This design was run with a modified .lib file in place of the original IHP SG13G2 PDK's. Gate delays, capacitances and power were changed (see the excerpt below), so these are not the results of the original IHP SG13G2. The PDK's .lef, .gds and wire RC files are unchanged.

<file path="src/rtl/branch_predictor.sv">
// Direction predictor: table of 2-bit saturating counters indexed by PC, optionally hashed with a
// non-speculative global history (gshare). Combinational lookup in ID, training on EX resolution.
module branch_predictor #(
  parameter int unsigned PC_WIDTH   = 64,
  parameter int unsigned INDEX_BITS = 6,
  parameter int unsigned HIST_BITS  = 4
) (
  input  logic                                        clk,
  input  logic                                        rst,
  input  logic [PC_WIDTH-1:0]                         id_pc,
  input  logic                                        id_is_branch,
  output logic                                        id_br_pred,
  output logic [INDEX_BITS-1:0]                       id_pred_index,
  input  logic                                        ex_update_en,
  input  logic [INDEX_BITS-1:0]                       ex_pred_index,
  input  logic                                        ex_br_taken,
  input  logic                                        ex_br_pred,
  output logic [((HIST_BITS > 0) ? HIST_BITS : 1)-1:0] ghr,
  output logic [31:0]                                 stat_branches,
  output logic [31:0]                                 stat_mispred
);

  localparam int unsigned NumEntries = 1 << INDEX_BITS;

  typedef enum logic [1:0] {
    CntStrongNt = 2'b00,
    CntWeakNt   = 2'b01,
    CntWeakT    = 2'b10,
    CntStrongT  = 2'b11
  } cnt_e;

  logic [1:0]            bht_q [NumEntries];
  logic [1:0]            upd_cnt;
  logic [1:0]            upd_cnt_d;
  logic [INDEX_BITS-1:0] hist_idx;
  logic [INDEX_BITS-1:0] lookup_idx;
  logic [31:0]           stat_branches_q, stat_branches_d;
  logic [31:0]           stat_mispred_q, stat_mispred_d;

  // PC byte-offset bits and bits above the index are deliberately ignored (aliasing accepted).
  logic unused_pc_bits;
  assign unused_pc_bits = ^{id_pc[PC_WIDTH-1:INDEX_BITS+2], id_pc[1:0]};

  // Global history register, present only in gshare configurations.
  if (HIST_BITS > 0) begin : g_hist
    logic [HIST_BITS-1:0] ghr_q, ghr_d;

    always_comb begin
      ghr_d = ghr_q;
      if (ex_update_en) begin
        ghr_d = HIST_BITS'({ghr_q, ex_br_taken});
      end
    end

    always_ff @(posedge clk or posedge rst) begin
      if (rst) begin
        ghr_q <= '0;
      end else begin
        ghr_q <= ghr_d;
      end
    end

    always_comb begin
      hist_idx                = '0;
      hist_idx[HIST_BITS-1:0] = ghr_q;
    end

    assign ghr = ghr_q;
  end else begin : g_no_hist
    assign hist_idx = '0;
    assign ghr      = 1'b0;
  end

  // Lookup reads pre-edge state, so a same-cycle update becomes visible only after the edge.
  assign lookup_idx    = id_pc[INDEX_BITS+1:2] ^ hist_idx;
  assign id_pred_index = lookup_idx;
  assign id_br_pred    = id_is_branch & bht_q[lookup_idx][1];

  assign upd_cnt = bht_q[ex_pred_index];

  always_comb begin
    upd_cnt_d = upd_cnt;
    if (ex_br_taken) begin
      if (upd_cnt != CntStrongT) begin
        upd_cnt_d = upd_cnt + 2'd1;
      end
    end else begin
      if (upd_cnt != CntStrongNt) begin
        upd_cnt_d = upd_cnt - 2'd1;
      end
    end
  end

  always_ff @(posedge clk or posedge rst) begin
    if (rst) begin
      for (int i = 0; i < NumEntries; i++) begin
        bht_q[i] <= CntWeakNt;
      end
    end else if (ex_update_en) begin
      bht_q[ex_pred_index] <= upd_cnt_d;
    end
  end

  // Statistics counters wrap naturally at 2^32.
  always_comb begin
    stat_branches_d = stat_branches_q;
    stat_mispred_d  = stat_mispred_q;
    if (ex_update_en) begin
      stat_branches_d = stat_branches_q + 32'd1;
      if (ex_br_taken != ex_br_pred) begin
        stat_mispred_d = stat_mispred_q + 32'd1;
      end
    end
  end

  always_ff @(posedge clk or posedge rst) begin
    if (rst) begin
      stat_branches_q <= '0;
      stat_mispred_q  <= '0;
    end else begin
      stat_branches_q <= stat_branches_d;
      stat_mispred_q  <= stat_mispred_d;
    end
  end

  assign stat_branches = stat_branches_q;
  assign stat_mispred  = stat_mispred_q;

endmodule

</file>
<file path="config.mk">
export PLATFORM = ihp-sg13g2
export DESIGN_NAME = branch_predictor
export DESIGN_NICKNAME = d
export VERILOG_FILES = /design/src/rtl/branch_predictor.sv
export SDC_FILE = /design/constraint.sdc
export NUM_CORES = 1
export LEC_CHECK = 0
export BUFFER_PORTS_ARGS = -buffer_cell sg13g2_buf_4
export CORE_MARGIN = 20
export CORE_UTILIZATION = 30
export CTS_CLUSTER_DIAMETER = 60
export DETAILED_ROUTE_END_ITERATION = 8
export HOLD_SLACK_MARGIN = 0.06
export LIB_FILES = /design/modified/sg13g2_stdcell_typ_1p20V_25C.lib
export SYNTH_ARGS = -nofsm -noshare
export SYNTH_HDL_FRONTEND = slang
export SYNTH_SLANG_ARGS = --single-unit
</file>
<file path="constraint.sdc">
create_clock -name clk -period 7.05 [get_ports clk]
set_clock_uncertainty 0.1 [all_clocks]
set_input_delay 0.3525 -clock clk [delete_from_list [all_inputs] [get_ports clk]]
set_output_delay 0.3525 -clock clk [all_outputs]
set_load 0.05 [all_outputs]
</file>
<file path="ihp-sg13g2_excerpts/config.mk">
# Some lines of ihp-sg13g2/config.mk
# The design's config.mk overrides what is set with ?=.
export DONT_USE_CELLS += \
sg13g2_lgcp_1 \
sg13g2_sighold \
sg13g2_slgcp_1 \
sg13g2_dfrbp_2
export CORE_MARGIN ?= 17.5
export PLACE_DENSITY ?= 0.65
export MIN_ROUTING_LAYER    ?= Metal2
export MAX_ROUTING_LAYER    ?= Metal5
</file>
<file path="ihp-sg13g2_excerpts/tech.lef">
# Some lines of ihp-sg13g2/lef/sg13g2_tech.lef
LAYER Metal2
  TYPE ROUTING ;
  DIRECTION VERTICAL ;
  PITCH 0.48 ;
  WIDTH 0.20 ;
END Metal2
LAYER Metal3
  TYPE ROUTING ;
  DIRECTION HORIZONTAL ;
  PITCH 0.42 ;
  WIDTH 0.20 ;
END Metal3
LAYER Metal4
  TYPE ROUTING ;
  DIRECTION VERTICAL ;
  PITCH 0.48 ;
  WIDTH 0.20 ;
END Metal4
LAYER Metal5
  TYPE ROUTING ;
  DIRECTION HORIZONTAL ;
  PITCH 0.42 ;
  WIDTH 0.20 ;
END Metal5
# Some lines of ihp-sg13g2/lef/sg13g2_stdcell.lef
SITE CoreSite
  CLASS CORE ;
  SIZE 0.48 BY 3.78 ;
END CoreSite
</file>
<file path="ihp-sg13g2_excerpts/setRC.tcl">
# Some lines of ihp-sg13g2/setRC.tcl
# Resistance in kohm and capacitance in pF, per um of wire. Final timing uses extracted values instead.
set_layer_rc -layer Metal2 -resistance 2.53519E-03 -capacitance 1.69121E-04
set_layer_rc -layer Metal3 -resistance 1.54329E-03 -capacitance 1.82832E-04
set_layer_rc -layer Metal4 -resistance 6.31424E-04 -capacitance 1.66454E-04
set_layer_rc -layer Metal5 -resistance 6.84051E-04 -capacitance 8.57431E-05
set_wire_rc -signal -resistance 2.07259E-03 -capacitance 1.73072E-04
set_wire_rc -clock -resistance 2.48603E-03 -capacitance 1.44812E-04
</file>
<file path="ihp-sg13g2_excerpts/modified/cells.lib">
/* Modified .lib (not the original IHP SG13G2 values) */
/* An excerpt, not the whole library; the values are the modified ones that the flow read. It holds,
   for a selection of cell families, the type with the most total area after synthesis of the first
   run. It also covers part of the worst setup path after layout of the first run. Delay tables are
   given for some arcs of that path, cut to the rows and columns near its slews and loads. Where
   several tables fit an arc's edges, the slowest sets its delay; tables that set no delay on this
   path are left out. The other tables are samples, cut to their first index points. Everything else
   is left out. */
/* /design/modified/sg13g2_stdcell_typ_1p20V_25C.lib (modified) */
library (sg13g2_stdcell_typ_1p20V_25C) {
  delay_model : table_lookup;
  capacitive_load_unit (1,pf);
  leakage_power_unit : "1pW";
  time_unit : "1ns";
  voltage_unit : "1V";
  input_threshold_pct_fall : 50;
  input_threshold_pct_rise : 50;
  nom_voltage : 1.2;
  output_threshold_pct_fall : 50;
  output_threshold_pct_rise : 50;
  slew_lower_threshold_pct_fall : 20;
  slew_lower_threshold_pct_rise : 20;
  slew_upper_threshold_pct_fall : 80;
  slew_upper_threshold_pct_rise : 80;
  power_lut_template (POWER_7x7ds1) {
    variable_1 : input_transition_time;
    variable_2 : total_output_net_capacitance;
  }
  lu_table_template (TIMING_DELAY_7x7ds1) {
    variable_1 : input_net_transition;
    variable_2 : total_output_net_capacitance;
  }
  power_lut_template (passive_POWER_7x1ds1) {
    variable_1 : input_transition_time;
  }
  cell (sg13g2_a221oi_1) {
    area : 14.5152;
    pin (Y) {
      direction : "output";
      function : "!((A1*A2)+(B1*B2)+C1)";
      max_capacitance : 0.3;
      timing () {
        related_pin : "B2";
        timing_sense : negative_unate;
        timing_type : combinational;
        when : "(A1 * !A2 * B1 * !C1)";
        cell_rise (TIMING_DELAY_7x7ds1) {
          index_1 ("0.0966, 0.174");
          index_2 ("0.001, 0.0234");
          values ( \
            "0.249369, 0.61779", \
            "0.288205, 0.666744" \
          );
        }
      }
    }
    pin (A1) {
      direction : "input";
      capacitance : 0.00341153;
      rise_capacitance : 0.00338244;
      fall_capacitance : 0.00344063;
    }
    pin (A2) {
      direction : "input";
      capacitance : 0.00345284;
      rise_capacitance : 0.00350837;
      fall_capacitance : 0.00339732;
    }
    pin (B1) {
      direction : "input";
      capacitance : 0.00336321;
      rise_capacitance : 0.00335364;
      fall_capacitance : 0.00337278;
    }
    pin (B2) {
      direction : "input";
      capacitance : 0.00347368;
      rise_capacitance : 0.00354804;
      fall_capacitance : 0.00339933;
    }
    pin (C1) {
      direction : "input";
      capacitance : 0.00328429;
      rise_capacitance : 0.00337338;
      fall_capacitance : 0.00319519;
    }
  }
  cell (sg13g2_a22oi_1) {
    area : 10.8486;
    cell_leakage_power : 133.31;
    pin (Y) {
      direction : "output";
      function : "!((A1*A2)+(B1*B2))";
      max_capacitance : 0.3;
      internal_power () {
        related_pin : "B2";
        rise_power (POWER_7x7ds1) {
          index_1 ("0.0186, 0.0966");
          index_2 ("0.001, 0.0234");
          values ( \
            "0.00416912, 0.0045628", \
            "0.00374248, 0.00419849" \
          );
        }
      }
    }
    pin (A1) {
      direction : "input";
      capacitance : 0.00356915;
      rise_capacitance : 0.00354266;
      fall_capacitance : 0.00359565;
    }
    pin (A2) {
      direction : "input";
      capacitance : 0.00356004;
      rise_capacitance : 0.00361912;
      fall_capacitance : 0.00350098;
    }
    pin (B1) {
      direction : "input";
      capacitance : 0.00349355;
      rise_capacitance : 0.00365131;
      fall_capacitance : 0.0033358;
    }
    pin (B2) {
      direction : "input";
      capacitance : 0.0034677;
      rise_capacitance : 0.00354061;
      fall_capacitance : 0.0033948;
    }
  }
  cell (sg13g2_and2_1) {
    area : 9.072;
    cell_leakage_power : 89.4465;
    pin (X) {
      direction : "output";
      function : "(A*B)";
      max_capacitance : 0.3;
      timing () {
        related_pin : "A";
        timing_sense : positive_unate;
        timing_type : combinational;
        cell_rise (TIMING_DELAY_7x7ds1) {
          index_1 ("0.0186, 0.0966");
          index_2 ("0.001, 0.0234");
          values ( \
            "0.118673, 0.241797", \
            "0.176292, 0.301159" \
          );
        }
      }
    }
    pin (A) {
      direction : "input";
      capacitance : 0.00333075;
      rise_capacitance : 0.00333312;
      fall_capacitance : 0.00332837;
    }
    pin (B) {
      direction : "input";
      capacitance : 0.00332232;
      rise_capacitance : 0.00339224;
      fall_capacitance : 0.00325239;
    }
  }
  cell (sg13g2_buf_1) {
    area : 7.2576;
    pin (X) {
      direction : "output";
      function : "A";
      max_capacitance : 0.3;
      timing () {
        related_pin : "A";
        timing_sense : positive_unate;
        timing_type : combinational;
        cell_rise (TIMING_DELAY_7x7ds1) {
          index_1 ("0.0966, 0.174, 0.3294");
          index_2 ("0.001, 0.0234, 0.039, 0.0648, 0.108");
          values ( \
            "0.122802, 0.220857, 0.285455, 0.391741, 0.569836", \
            "0.153606, 0.252753, 0.317228, 0.423693, 0.601549", \
            "0.196704, 0.300002, 0.364355, 0.47034, 0.647987" \
          );
        }
      }
    }
    pin (A) {
      direction : "input";
      capacitance : 0.00276134;
      rise_capacitance : 0.00279713;
      fall_capacitance : 0.00272554;
    }
  }
  cell (sg13g2_buf_2) {
    area : 9.072;
    cell_leakage_power : 163.391;
    pin (X) {
      direction : "output";
      function : "A";
      max_capacitance : 0.6;
    }
    pin (A) {
      direction : "input";
      capacitance : 0.0031955;
      rise_capacitance : 0.00324886;
      fall_capacitance : 0.00314213;
    }
  }
  cell (sg13g2_dfrbpq_1) {
    area : 48.9888;
    cell_leakage_power : 505.411;
    pin (Q) {
      direction : "output";
      function : "IQ";
      max_capacitance : 0.3;
      timing () {
        related_pin : "CLK";
        timing_sense : non_unate;
        timing_type : rising_edge;
        cell_rise (TIMING_DELAY_7x7ds1) {
          index_1 ("0.0186, 0.0966");
          index_2 ("0.001, 0.0234");
          values ( \
            "0.264167, 0.37443", \
            "0.327662, 0.438896" \
          );
        }
      }
    }
    pin (CLK) {
      direction : "input";
      capacitance : 0.00393295;
      rise_capacitance : 0.00421648;
      fall_capacitance : 0.00360216;
      internal_power () {
        rise_power (passive_POWER_7x1ds1) {
          index_1 ("0.0186, 0.0966, 0.174");
          values ( \
            "0.0144713, 0.0139653, 0.0139998" \
          );
        }
      }
    }
    pin (D) {
      direction : "input";
      capacitance : 0.00201586;
      rise_capacitance : 0.00200153;
      fall_capacitance : 0.0020302;
    }
    pin (RESET_B) {
      direction : "input";
      capacitance : 0.00722306;
      rise_capacitance : 0.00723716;
      fall_capacitance : 0.0072113;
    }
    ff (IQ,IQN) {
      clear : "RESET_B'";
      clocked_on : "CLK";
      next_state : "D";
    }
  }
  cell (sg13g2_inv_1) {
    area : 5.4432;
    cell_leakage_power : 38.432;
    pin (Y) {
      direction : "output";
      function : "!(A)";
      max_capacitance : 0.3;
      timing () {
        related_pin : "A";
        timing_sense : negative_unate;
        timing_type : combinational;
        cell_rise (TIMING_DELAY_7x7ds1) {
          index_1 ("0.0186, 0.0966, 0.174");
          index_2 ("0.001, 0.0234, 0.039");
          values ( \
            "0.0236494, 0.0976314, 0.147358", \
            "0.0458084, 0.146486, 0.198193", \
            "0.0568782, 0.185185, 0.242923" \
          );
        }
      }
    }
    pin (A) {
      direction : "input";
      capacitance : 0.00346961;
      rise_capacitance : 0.00353223;
      fall_capacitance : 0.00340701;
    }
  }
  cell (sg13g2_mux2_1) {
    area : 18.144;
    pin (X) {
      direction : "output";
      function : "(!S*A0)+(S*A1)";
      max_capacitance : 0.3;
      timing () {
        related_pin : "S";
        timing_sense : negative_unate;
        timing_type : combinational;
        when : "(A0 * !A1)";
        cell_fall (TIMING_DELAY_7x7ds1) {
          index_1 ("0.3294, 0.6408");
          index_2 ("0.001, 0.0234");
          values ( \
            "0.266301, 0.344818", \
            "0.319416, 0.397962" \
          );
        }
      }
    }
    pin (A0) {
      direction : "input";
      capacitance : 0.00339227;
      rise_capacitance : 0.00344407;
      fall_capacitance : 0.00334046;
    }
    pin (A1) {
      direction : "input";
      capacitance : 0.00351922;
      rise_capacitance : 0.00357082;
      fall_capacitance : 0.00346763;
    }
    pin (S) {
      direction : "input";
      capacitance : 0.00616138;
      rise_capacitance : 0.00621784;
      fall_capacitance : 0.00610492;
    }
  }
  cell (sg13g2_mux4_1) {
    area : 38.1024;
    cell_leakage_power : 371.98;
    pin (X) {
      direction : "output";
      function : "(A0*(!S0*!S1))+(A1*(S0*!S1))+(A2*(!S0*S1))+(A3*(S0*S1))";
      max_capacitance : 0.3;
      internal_power () {
        related_pin : "S1";
        rise_power (POWER_7x7ds1) {
          index_1 ("0.0186, 0.0966, 0.174");
          index_2 ("0.001, 0.0234, 0.039");
          values ( \
            "0.0131626, 0.0136921, 0.013773", \
            "0.0136819, 0.0143233, 0.0143654", \
            "0.0141632, 0.0146484, 0.0147758" \
          );
        }
      }
    }
    pin (A0) {
      direction : "input";
      capacitance : 0.00339453;
      rise_capacitance : 0.00344757;
      fall_capacitance : 0.00334148;
    }
    pin (A1) {
      direction : "input";
      capacitance : 0.00336688;
      rise_capacitance : 0.00341667;
      fall_capacitance : 0.00331711;
    }
    pin (A2) {
      direction : "input";
      capacitance : 0.00339288;
      rise_capacitance : 0.00344382;
      fall_capacitance : 0.00334195;
    }
    pin (A3) {
      direction : "input";
      capacitance : 0.00346823;
      rise_capacitance : 0.00351774;
      fall_capacitance : 0.00341871;
    }
    pin (S0) {
      direction : "input";
      capacitance : 0.0100635;
      rise_capacitance : 0.0119934;
      fall_capacitance : 0.00813362;
    }
    pin (S1) {
      direction : "input";
      capacitance : 0.00612202;
      rise_capacitance : 0.00618943;
      fall_capacitance : 0.00605462;
    }
  }
  cell (sg13g2_nand2_1) {
    area : 7.2576;
    cell_leakage_power : 56.0595;
    pin (Y) {
      direction : "output";
      function : "!(A*B)";
      max_capacitance : 0.3;
    }
    pin (A) {
      direction : "input";
      capacitance : 0.00363627;
      rise_capacitance : 0.00368883;
      fall_capacitance : 0.00358372;
    }
    pin (B) {
      direction : "input";
      capacitance : 0.00375243;
      rise_capacitance : 0.003901;
      fall_capacitance : 0.00360385;
    }
  }
  cell (sg13g2_nand3_1) {
    area : 9.072;
    pin (Y) {
      direction : "output";
      function : "!(A*B*C)";
      max_capacitance : 0.3;
      timing () {
        related_pin : "C";
        timing_sense : negative_unate;
        timing_type : combinational;
        cell_fall (TIMING_DELAY_7x7ds1) {
          index_1 ("0.3294, 0.6408, 1.263");
          index_2 ("0.0234, 0.039, 0.0648");
          values ( \
            "0.416555, 0.557713, 0.779956", \
            "0.522222, 0.680225, 0.919517", \
            "0.684837, 0.876063, 1.1528" \
          );
        }
      }
    }
    pin (A) {
      direction : "input";
      capacitance : 0.00362851;
      rise_capacitance : 0.00367383;
      fall_capacitance : 0.00358319;
    }
    pin (B) {
      direction : "input";
      capacitance : 0.00379196;
      rise_capacitance : 0.00392479;
      fall_capacitance : 0.00365913;
    }
    pin (C) {
      direction : "input";
      capacitance : 0.00375375;
      rise_capacitance : 0.00390632;
      fall_capacitance : 0.00360119;
    }
  }
  cell (sg13g2_nor2_1) {
    area : 7.2576;
    cell_leakage_power : 65.5096;
    pin (Y) {
      direction : "output";
      function : "!(A+B)";
      max_capacitance : 0.3;
      timing () {
        related_pin : "B";
        timing_sense : negative_unate;
        timing_type : combinational;
        cell_fall (TIMING_DELAY_7x7ds1) {
          index_1 ("0.174, 0.3294");
          index_2 ("0.001, 0.0234, 0.039");
          values ( \
            "0.0665432, 0.188072, 0.241789", \
            "0.0840204, 0.250782, 0.320013" \
          );
        }
      }
    }
    pin (A) {
      direction : "input";
      capacitance : 0.00389207;
      rise_capacitance : 0.00385559;
      fall_capacitance : 0.00392855;
    }
    pin (B) {
      direction : "input";
      capacitance : 0.0037364;
      rise_capacitance : 0.00383075;
      fall_capacitance : 0.00364204;
    }
  }
  cell (sg13g2_o21ai_1) {
    area : 9.072;
    cell_leakage_power : 110.177;
    pin (Y) {
      direction : "output";
      function : "!((A1+A2)*B1)";
      max_capacitance : 0.3;
      timing () {
        related_pin : "A1";
        timing_sense : negative_unate;
        timing_type : combinational;
        cell_rise (TIMING_DELAY_7x7ds1) {
          index_1 ("0.6408, 1.263");
          index_2 ("0.0234, 0.039, 0.0648");
          values ( \
            "0.527982, 0.687615, 0.928751", \
            "0.687438, 0.879997, 1.15982" \
          );
        }
      }
    }
    pin (A1) {
      direction : "input";
      capacitance : 0.00441673;
      rise_capacitance : 0.00453808;
      fall_capacitance : 0.00429539;
    }
    pin (A2) {
      direction : "input";
      capacitance : 0.00437619;
      rise_capacitance : 0.00462108;
      fall_capacitance : 0.00413129;
    }
    pin (B1) {
      direction : "input";
      capacitance : 0.00420462;
      rise_capacitance : 0.0043225;
      fall_capacitance : 0.00408673;
    }
  }
  cell (sg13g2_or3_1) {
    area : 12.7008;
    cell_leakage_power : 79.2499;
    pin (X) {
      direction : "output";
      function : "(A+B+C)";
      max_capacitance : 0.3;
      timing () {
        related_pin : "A";
        timing_sense : positive_unate;
        timing_type : combinational;
        cell_fall (TIMING_DELAY_7x7ds1) {
          index_1 ("0.0186, 0.0966");
          index_2 ("0.001, 0.0234, 0.039");
          values ( \
            "0.198118, 0.309784, 0.366215", \
            "0.23836, 0.350257, 0.40722" \
          );
        }
      }
    }
    pin (A) {
      direction : "input";
      capacitance : 0.00298336;
      rise_capacitance : 0.00299553;
      fall_capacitance : 0.00297121;
    }
    pin (B) {
      direction : "input";
      capacitance : 0.00290677;
      rise_capacitance : 0.00294904;
      fall_capacitance : 0.00286451;
    }
    pin (C) {
      direction : "input";
      capacitance : 0.00276354;
      rise_capacitance : 0.0028743;
      fall_capacitance : 0.0026528;
    }
  }
  cell (sg13g2_xnor2_1) {
    area : 14.5152;
    cell_leakage_power : 93.4882;
    pin (Y) {
      direction : "output";
      function : "!(A^B)";
      max_capacitance : 0.3;
      timing () {
        related_pin : "A";
        timing_sense : non_unate;
        timing_type : combinational;
        cell_rise (TIMING_DELAY_7x7ds1) {
          index_1 ("0.0186, 0.0966");
          index_2 ("0.001, 0.0234");
          values ( \
            "0.0739787, 0.253524", \
            "0.111435, 0.297273" \
          );
        }
      }
    }
    pin (A) {
      direction : "input";
      capacitance : 0.00742076;
      rise_capacitance : 0.00746457;
      fall_capacitance : 0.00737695;
    }
    pin (B) {
      direction : "input";
      capacitance : 0.00671657;
      rise_capacitance : 0.00674469;
      fall_capacitance : 0.00668845;
    }
  }
}
</file>
(results with the modified .lib)
---- The excerpt's cells in the synthesized netlist of the first run ----
instances and area
  cell type         number  area (µm²)
  dfrbpq_1          196     9601.8
  a22oi_1           145     1573.0
  mux4_1            28      1066.9
  nand2_1           107     776.6
  inv_1             141     767.5
  xnor2_1           51      740.3
  mux2_1            25      453.6
  buf_2             41      372.0
  nor2_1            29      210.5
  nand3_1           23      208.7
  o21ai_1           21      190.5
  and2_1            14      127.0
  a221oi_1          8       116.1
  buf_1             15      108.9
  or3_1             2       25.4
  other types (20)  256     2730.7
  total             1102    19069.3

---- Worst setup path after layout of the first run, arc by arc ----
Loads are pin plus wire capacitance. Wire resistance can move a delay away from a plain table lookup.
start of the path
  kind .................................... input-to-reg
  arrival at the input port ............... 0.3525 ns
arc by arc
  cell type  pins     edge in and out  input wire delay (ns)  input transition (ns)  fanout  load capacitance (pF)  arc delay (ns)
  buf_4      A -> X   rise -> rise     0.0001                 0.0002                 7       0.0549                 0.1538
  buf_1      A -> X   rise -> rise     0.0027                 0.1017                 8       0.0411                 0.2959
  buf_1      A -> X   rise -> rise     0.0003                 0.2552                 8       0.0808                 0.5121
  mux2_1     S -> X   rise -> fall     0.0023                 0.4918                 1       0.0042                 0.3052
  a22oi_1    B1 -> Y  fall -> rise     0.0000                 0.0490                 1       0.0051                 0.1712
  nor2_1     B -> Y   rise -> fall     0.0000                 0.1917                 1       0.0037                 0.0836
  or3_1      A -> X   fall -> fall     0.0000                 0.0926                 1       0.0181                 0.3213
  a221oi_1   B2 -> Y  fall -> rise     0.0005                 0.1207                 2       0.0088                 0.3917
  nand3_1    C -> Y   rise -> fall     0.0000                 0.3429                 8       0.0646                 0.7831
  o21ai_1    A1 -> Y  fall -> rise     0.0017                 0.7722                 8       0.0585                 0.9158
  buf_2      A -> X   rise -> rise     0.0004                 0.8237                 8       0.0495                 0.4662
  buf_1      A -> X   rise -> rise     0.0008                 0.1763                 5       0.0288                 0.2755
  buf_1      A -> X   rise -> rise     0.0007                 0.1835                 8       0.0446                 0.3428
  a22oi_1    B2 -> Y  rise -> fall     0.0007                 0.2765                 1       0.0046                 0.2055
end of the path
  arrival time ............................ 5.5866 ns
  data required time ...................... 7.3286 ns
  setup slack ............................. 1.7420 ns

(results with the modified .lib)
==> run metrics, run 1 <==
Top Layer Used=Metal5; Seq/Total Area, Yosys=0.5035; CTS buffer count=49; total number of vias=8793; Hold Crit Class=input pin to flip-flop; Syn Inst Count=1102; minimum clock period=5.308 ns; Final setup viols=0; setup bufs post-CTS=0; Setup TNS=0 ns; I/O pins=151; Yosys top cell by area=dfrbpq_1; initial antenna violation count=0; Synth cell types=35; CP most frequent cell=buf_1; Max Root-Sink Buffers=3; Metal3 wire length=20000 µm; via/cell ratio=6.811; Fmax achieved=188.4 MHz; Max H-tree Level=5; gr ovfl total=0; Crit-path slowest cell=o21ai_1; failing checks=max-fanout violations; placement-stage cell area=20460 µm²; wl on Metal2=20480 µm; clock root buffer=buf_8; die area=85350 µm²; final-layout fill cell count=3862; fin. max-slew vios=0; Pwr per Cell Area=185.1 nW/µm²; share of cells above drive strength 1=0.1224; Total Routing Usage GR=0.06508; Crit Path Category=input pin to flip-flop; Syn Area/Cell=17.31 µm²; Crit Path Max Fanout=8; LEAKAGE=1828 nW; Mapped Area=19070 µm²; outcome=complete, but fails checks; WP data required=7.33 ns; drt pass-1 iters=5; CTS tree=done; Max-Cap Viols=0; row count=65; Die Span Y=292.2 µm; Top FF cell, synth=dfrbpq_1; DR DRC count=0; final hold vios=0; clock-pin slew on the worst setup and hold paths=0.05 ns; Port Buffers=92; initial DRC count=658; CP Cell Sequence=buf_4 -> buf_1 -> buf_1 -> mux2_1 -> a22oi_1 -> nor2_1 -> or3_1 -> a221oi_1 -> nand3_1 -> o21ai_1 -> buf_2 -> buf_1 -> buf_1 -> a22oi_1; Initial Utilization=0.3087; Final nets=1365; Synth area leaders=dfrbpq_1, a22oi_1, a21oi_1, mux4_1, nand2_1; routed len/inst=32.73 µm; syn nets=1178; DRT antenna net count=0; cts hold-fix bufs=2; Crit. End Element=flip-flop; Die Span X=292.2 µm; layout overhead on the synthesized area=15.62%; unrepaired setup endpoints after global routing=false; CTS Sinks=196; vias in the first global route=8724; final instance area=22050 µm²; Placer Congestion=0.5165; Worst slew margin=0.5105; Post-CTS Resized=0; Commonest cells post-synth=dfrbpq_1, a22oi_1, a21oi_1, inv_1, nand2_1; first-pass GRT wire length=64050 µm; tap cells=0; DP HPWL=31830 µm; crit start category=input pin; top-count cell post-synth=dfrbpq_1; worst-margin pin slew=1.227 ns; Worst VDD drop=2.127 mV; max-fanout violation count=1; Worst EP arrival=5.59 ns; Min Hold Slack=0.1481 ns; crit-path max cell delay=0.92 ns; Worst-Skew Late Latency=0.66 ns; Seq cells post-synth=196; period utilization=0.7529; YS warnings=1; Core Box Area=61800 µm²; largest net degree at the start of global routing=17; Metal4 routed WL=1764 µm; post-synth top area share=0.5035; drt total wl=42260 µm; ANT cells=0
[cells in the final DEF (no fill, tap or decap)]
master         count
and2_1            14
and3_1             8
xor2_1            18
buf_1            119
nor4_1             2
nor3_2             3
buf_4             96
buf_2              2
or3_1              2
nor2b_1           14
nor2_1            29
nor2_2             1
nand4_1           12
nand3_1           23
a22oi_1          145
nor3_1             7
mux2_1            25
buf_8             33
a221oi_1           8
buf_16            16
a21oi_1          143
inv_1            141
mux4_1            28
mux2_2             1
inv_2              2
nand2b_1           7
or2_1              2
dfrbpq_1         196
nor4_2             3
o21ai_1           21
dlygate4sd3_1      2
and4_1             4
nand2_1          107
xnor2_1           51
and2_2             1
or4_1              1
a21o_1             4
[critical path: cells and delay by family]
kind            cells  cell delay [ns]
buf+inv             6             2.05
compound gates      4             1.69
simple gates        3             1.18
mux                 1             0.31
[layout make-up]
| class | count | area, µm² | share of cell area |
|---|---|---|---|
| Clock buffer | 53 | 1562 | 0.07084 |
| Sequential cell | 196 | 9602 | 0.4354 |
| Multi-Input combinational cell | 684 | 7858 | 0.3563 |
| Timing Repair Buffer | 215 | 2250 | 0.1020 |
| Inverter | 143 | 782.0 | 0.03546 |
[logic make-up (layout without fill, tap and decap cells)]
group	after synthesis	count (layout)	share of synthesized area
multiplexers	54	54	0.08078
AND/OR/NAND/NOR	240	240	0.1092
flip-flops	196	196	0.5035
XOR/XNOR	69	69	0.05252
buffers and inverters	222	411	0.08468
AO/OA/AOI/OAI	321	321	0.1693
[stage by stage]
stage | std cells | setup WS (ns) | utilization | power [W]
floorplan | 1102 | 0.2442 | - | 0.002812
global placement | 1236 | 1.228 | 0.3311 | 0.002954
detailed placement | 1236 | 1.202 | 0.3311 | 0.002967
CTS | 1291 | 1.903 | 0.3569 | 0.004092
global route | 1291 | 1.551 | 0.3569 | 0.004201
finish | 1291 | 1.742 | 0.3569 | 0.004083
[registers in the layout, indices dropped and copies added, names as in the netlist]
signal / count
bht_q: 128
ghr: 4
stat_branches: 32
stat_mispred: 32
[path summary, 6_finish.rpt]
path / startpoint / endpoint / depth (start not counted) / slack (ns)
min in group asynchronous: rst / stat_mispred[28]$_DFFE_PP0P_ / 2 / 0.25
max in group asynchronous: rst / bht_q[61]$_DFFE_PP0P_ / 6 / 4.64
min: ex_br_pred / stat_mispred[1]$_DFFE_PP0P_ / 4 / 0.15
max: ex_pred_index[0] / bht_q[111]$_DFFE_PP0P_ / 14 / 1.74
max reg2reg: bht_q[61]$_DFFE_PP0P_ / bht_q[111]$_DFFE_PP0P_ / 11 / 2.10
min reg2reg: stat_mispred[31]$_DFFE_PP0P_ / stat_mispred[31]$_DFFE_PP0P_ / 1 / 0.41
[routing by layer]
metal,GRT usage,vias to the layer above
Metal5,0,-
Metal4,0.001262,2
Metal3,0.1096,267
Metal2,0.1540,4126
Metal1,-,4398
[report_power, final]
| part | internal, W | switching [W] |
|---|---|---|
| clock | 0.000719 | 0.000417 |
| combinational | 0.000324 | 0.000355 |
| sequential | 0.00218 | 0.0000900 |
No activity file was read; power rests on OpenSTA's default activity.
==> inputs of run 2 (changes only) <==
ABC_AREA = 1   (was not set)
clock period = 4.99 ns   (was 7.05 ns; I/O delays follow)
(results with the modified .lib)
==> run metrics, run 2 <==
layout overhead on the synthesized area=18.57%; Worst Hold Path Cells=5 (+1); Seq cells post-synth=196 (unchanged); Crit Path Category=flip-flop to primary output; Hold Crit Class=input pin to flip-flop; critical hold path startpoint=ex_br_pred; unrepaired setup endpoints after global routing=false; Total Routing Usage GR=0.06573 (+0.0006489); Mapped Area=17620 µm² (-7.6%); Largest register FFs=128 (unchanged); syn nets=1212 (+2.9%); clock share of power=0.291 (+0.012); CTS tree=done; final-layout fill cell count=3676 (-4.8%); commonest non-fill, non-tap cells in the layout=nand2_1, dfrbpq_1, o21ai_1; Top FF cell, synth=dfrbpq_1; ANT cells=0 (unchanged); Seq/Total Area, Yosys=0.5449 (+0.04141); Comb pwr share=0.124 (-0.042); total number of vias=8525 (-3.0%); Worst VDD drop=5.633 mV (+160%); Max Root-Sink Buffers=3 (unchanged); Metal3 wire length=19120 µm (-4.4%); first-pass GRT wire length=60970 µm (-4.8%); gr ovfl total=0 (unchanged); Metal4 routed WL=1840 µm (+4.3%); post-synth top area share=0.5449 (+0.04141); Final nets=1409 (+3.2%); YS warnings=1 (unchanged); die area=79730 µm² (-6.6%); row count=63 (-3.1%); drt pass-1 iters=4 (-1); CTS Sinks=196 (unchanged); clock root buffer=buf_8; Setup TNS=0 ns (unchanged); Worst slew margin=0.6469 (+0.1364); Yosys top cell by area=dfrbpq_1; worst-margin pin slew=0.8853 ns (-0.3421 ns); minimum clock period=4.333 ns; outcome=complete, but fails checks; Crit Path Max Fanout=8 (unchanged); DP HPWL=30160 µm (-5.3%); WP data required=4.64 ns (-2.69 ns); setup bufs post-CTS=0 (unchanged); Commonest cells post-synth=nand2_1, dfrbpq_1, o21ai_1, nor2_1, inv_1; internal power=0.004411 W (+37%); FF-to-FF setup slack=1.62 ns (-0.48 ns); largest register by flop count=bht_q; CTS buffer count=49 (unchanged); I/O pins=151 (unchanged); Max-Cap Viols=0 (unchanged); Core Box Area=57610 µm² (-6.8%); Syn Inst Count=1136 (+3.1%); fin. max-slew vios=0 (unchanged); initial DRC count=537 (-18%); DR DRC count=0 (unchanged); clock-pin slew on the worst setup and hold paths=0.05 ns (about the same); Tot Pwr=0.005560 W (+36%); reg2reg end=stat_branches[31]$_DFFE_PP0P_; share of cells above drive strength 1=0.1341 (+0.01170); LEAKAGE=1670 nW (-8.6%); tap cells=0 (unchanged); routed len/inst=30.05 µm (-8.2%); placed insts=1280 (+3.6%); switch share=0.2063 (-0.004895); hold worst-path end=stat_mispred[5]$_DFFE_PP0P_; DRT antenna net count=0 (unchanged); Max H-tree Level=5 (unchanged); initial antenna violation count=0 (unchanged); Synth area leaders=dfrbpq_1, nand2_1, o21ai_1, nor2_1, inv_1; Pwr per Cell Area=266.1 nW/µm² (+44%); Final setup viols=0 (unchanged); Placer Congestion=0.5417 (+4.9%); via/cell ratio=6.386 (-6.2%); vias in the first global route=8423 (-3.5%); period utilization=0.8683; Fmax achieved=230.8 MHz; Worst-Skew Late Latency=0.65 ns (about the same); Flop pwr share=0.585 (+0.030); largest net degree at the start of global routing=17 (unchanged); drt total wl=40120 µm (-5.1%); Finished Layout Cells=1335 (+3.4%); Die Span X=282.4 µm (-3.4%); R2R cell count=12 (+1); Synth cell types=30 (-14%); final hold vios=0 (unchanged); wl on Metal2=19060 µm (-6.9%); top-count cell post-synth=nand2_1; Initial Utilization=0.3059 (-0.002791); leading cell type in the layout, fill and taps excluded=nand2_1; Crit. End Element=primary output; Worst EP arrival=3.98 ns (-1.61 ns); Port Buffers=92 (unchanged); Critical R2R Launch=stat_branches[1]$_DFFE_PP0P_; crit start category=flip-flop; failing checks=max-fanout violations; max-fanout violation count=1 (unchanged); Die Span Y=282.4 µm (-3.4%); Syn Area/Cell=15.51 µm² (-10%); switching power=0.001147 W (+33%)
==> run 2: changes by cell type after synthesis, sizes merged, moves of 28 or more <==
cell   change
buf       -42
a21oi    -113
a22oi    -113
nor2      +84
mux4      -28
nand2    +162
inv       -45
o21ai    +153
==> run 2: cells by family (layout without fill, tap and decap cells) <==
family          count (synthesis)  after routing  share of synthesized area
flops                         196            196                     0.5449
buf+inv                       135            334                    0.04881
compound gates                237            237                     0.1258
mux                             3              3                   0.003089
simple gates                  513            513                     0.2346
xor+xnor                       52             52                    0.04284
==> run 2: worst max path at each step <==
stage / from / end / slack, ns / cells after the start
floorplan: rst / bht_q[0]$_DFFE_PP1P_ / 1.25 / 1
global placement: ex_pred_index[2] / bht_q[61]$_DFFE_PP0P_ / 0.99 / 18
detailed placement: ex_pred_index[0] / bht_q[120]$_DFFE_PP1P_ / 0.94 / 17
CTS: ghr[2]$_DFFE_PP0P_ / id_br_pred / 0.61 / 16
global route: ghr[2]$_DFFE_PP0P_ / id_br_pred / 0.35 / 16
finish: ghr[2]$_DFFE_PP0P_ / id_br_pred / 0.66 / 16
==> run 2: routing by layer <==
| layer | global-route usage | vias to the layer above | part of all wire |
|---|---|---|---|
| Metal2 | 0.1524 | 3956 | 0.48 |
| Metal1 | - | 4269 | - |
| Metal4 | 0.0004296 | 10 | 0.046 |
| Metal3 | 0.1138 | 290 | 0.48 |
| Metal5 | 0 | - | 0.0025 |
==> run 2: metrics by stage <==
step	hold WS, ns	cell area (µm²)	util	worst slack [ns]
detailed placement	0.3931	19300	0.3350	0.9440
global placement	0.3906	19300	0.3350	0.9888
finish	0.1910	20890	0.3627	0.6572
CTS	0.1724	20890	0.3627	0.6109
floorplan	0.3316	17620	-	1.246
global route	0.2206	20890	0.3627	0.3466
==> run 2: cell type report <==
cell class	instances	area (µm²)	share of cell area
multi-input combinational	805	7160	0.3427
timing repair buffer	183	2027	0.09700
sequential	196	9602	0.4595
inverter	98	544.3	0.02605
clock buffer	53	1562	0.07477
==> run 2: timing repair <==
item,in CTS,in global routing
gates resized for setup,0,0
hold buffers,2,0
hold endpoints to repair,5,0
setup endpoints to repair,0,0
==> run 2: critical path: stages, from the launching register on <==
cell and delay (ns):
dfrbpq_1 0.38, inv_1 0.17, nor2b_1 0.08, nor2_1 0.15, buf_1 0.36, buf_1 0.39
buf_1 0.34, nand2_1 0.14, o21ai_1 0.09, a22oi_1 0.22, a21oi_1 0.22, o21ai_1 0.13
nand3_1 0.13, nor2b_1 0.16, nor2_1 0.07, nor2b_1 0.09, buf_4 0.22
==> run 2: power groups by stage <==
stage,registers [W],clock network (W),logic (W)
2_1_floorplan,0.00338,0,0.000374
3_3_place_gp,0.00329,0,0.000680
3_5_place_dp,0.00329,0,0.000689
4_1_cts,0.00325,0.00164,0.000692
5_1_grt,0.00327,0.00170,0.000745
6_report,0.00325,0.00162,0.000690
==> inputs of run 3 (changes only) <==
CORE_UTILIZATION = 57   (was 30)
PLACE_DENSITY = 0.81   (was not set)
RECOVER_POWER = 100   (was not set)
(results with the modified .lib)
==> run metrics, run 3 (synthesis gave the netlist of run 2 again) <==
outcome=complete, but fails checks; failing checks=max-fanout violations; max-fanout violation count=1 (unchanged); Port Buffers=92 (unchanged); CTS tree=done; largest net degree at the start of global routing=17 (unchanged); Pwr per Cell Area=270.9 nW/µm² (+1.8%); Placer Congestion=0.5649 (+4.3%); die area=46580 µm² (-42%); initial antenna violation count=0 (unchanged); CTS buffer count=49 (unchanged); clock-pin slew on the worst setup and hold paths=0.05 ns (about the same); Initial Utilization=0.5913 (+0.2854); via/cell ratio=6.396 (+0.16%); LEAKAGE=540.4 nW (-68%); Hold Crit Class=input pin to flip-flop; unrepaired setup endpoints after global routing=false; Max H-tree Level=5 (unchanged); CTS Sinks=196 (unchanged); tap cells=0 (unchanged); worst-margin pin slew=0.7947 ns (-0.09065 ns); minimum clock period=4.311 ns (-0.02221 ns); CP Cell Sequence=xor2_1 -> buf_1 -> buf_1 -> a21oi_1 -> a22oi_1 -> a21oi_1 -> o21ai_1 -> nand3_1 -> nor2b_1 -> nor2_1 -> nor2b_1 -> buf_1; FF-to-FF setup slack=0.81 ns (-0.81 ns); row count=45 (-29%); placement-stage cell area=19300 µm² (about the same); I/O pins=151 (unchanged); Crit Path Category=flip-flop to primary output; Post-CTS Resized=0 (unchanged); Total Routing Usage GR=0.1088 (+0.04302); DR DRC count=0 (unchanged); crit-path max cell delay=0.57 ns (+0.18 ns); clock root buffer=buf_8; Core Box Area=29800 µm² (-48%); vias in the first global route=8498 (+0.89%); Die Span Y=215.8 µm (-24%); DRT antenna net count=0 (unchanged); Worst slew margin=0.6831 (+0.03615); Final nets=1410 (+0.071%); Die Span X=215.8 µm (-24%); Finished Layout Cells=1336 (+0.075%); Min Hold Slack=0.1731 ns (-0.01794 ns); commonest non-fill, non-tap cells in the layout=nand2_1, dfrbpq_1, o21ai_1; final instance area=20230 µm² (-3.2%); final hold vios=0 (unchanged); drt total wl=37480 µm (-6.6%); DP HPWL=27960 µm (-7.3%); Worst VDD drop=5.455 mV (-3.2%); Largest register FFs=128 (unchanged); gr ovfl total=0 (unchanged); Max Root-Sink Buffers=3 (unchanged); Setup TNS=0 ns (unchanged); Crit-path slowest cell=xor2_1; placed insts=1280 (unchanged); WP data required=4.64 ns (about the same); crit start category=flip-flop; fin. max-slew vios=0 (unchanged); initial DRC count=515 (-4.1%); Crit Path Max Fanout=8 (unchanged); Worst-Skew Late Latency=0.65 ns (about the same); total number of vias=8545 (+0.23%); largest register by flop count=bht_q; first-pass GRT wire length=58000 µm (-4.9%); setup bufs post-CTS=0 (unchanged); Worst EP arrival=3.96 ns (-0.02 ns); post-layout util=0.6787 (+0.3160); leading cell type in the layout, fill and taps excluded=nand2_1; period utilization=0.8638 (-0.004451); CP most frequent cell=buf_1; routed len/inst=28.05 µm (-6.7%); share of cells above drive strength 1=0.05614 (-0.07794); ANT cells=0 (unchanged); cts hold-fix bufs=3 (+1); Fmax achieved=232.0 MHz (+0.52%); Crit. End Element=primary output; Final setup viols=0 (unchanged); Max-Cap Viols=0 (unchanged); layout overhead on the synthesized area=14.79%; drt pass-1 iters=4 (unchanged)
-- run 3: power by group --
part | internal (W) | switching, W
Combinational | 0.000217 | 0.000414
Sequential | 0.00313 | 0.000118
Clock | 0.00101 | 0.000585
-- run 3: critical path: cells and delay by family (launching register included) --
family          cells  cell delay [ns]
xor+xnor            1             0.57
simple gates        4             0.46
buf+inv             3             1.15
flops               1             0.40
compound gates      4             0.74
-- run 3: per-layer routing --
layer,wire (µm),vias to the layer above,track usage
Metal4,2894,10,0.01092
Metal1,-,4276,-
Metal2,16680,3864,0.2460
Metal3,17850,395,0.1852
Metal5,53,-,0
-- run 3: stage by stage --
step	power, W	setup WS (ns)
2_1_floorplan	0.003758	1.246
3_3_place_gp	0.003945	0.9574
3_5_place_dp	0.003966	0.9224
4_1_cts	0.005542	0.8132
5_1_grt	0.005623	0.3142
6_report	0.005480	0.6794
-- run 3: path summary, 6_finish.rpt --
| check | startpoint | to | cells past startpoint |
|---|---|---|---|
| hold / removal | ex_br_pred | stat_mispred[5]$_DFFE_PP0P_ | 4 |
| setup reg to reg | stat_mispred[1]$_DFFE_PP0P_ | stat_mispred[31]$_DFFE_PP0P_ | 16 |
| hold reg to reg | bht_q[50]$_DFFE_PP1P_ | bht_q[50]$_DFFE_PP1P_ | 2 |
| min in group asynchronous | rst | stat_mispred[15]$_DFFE_PP0P_ | 3 |
| setup / recovery | ghr[0]$_DFFE_PP0P_ | id_br_pred | 12 |
| max in group asynchronous | rst | bht_q[81]$_DFFE_PP0P_ | 6 |
-- run 3: layout make-up --
class                           instances  area (µm²)
Inverter                               98       540.7
Timing Repair Buffer                  184        1473
Sequential cell                       196        9602
Clock buffer                           53        1562
Fill cell                            1397        9575
Multi-Input combinational cell        805        7049
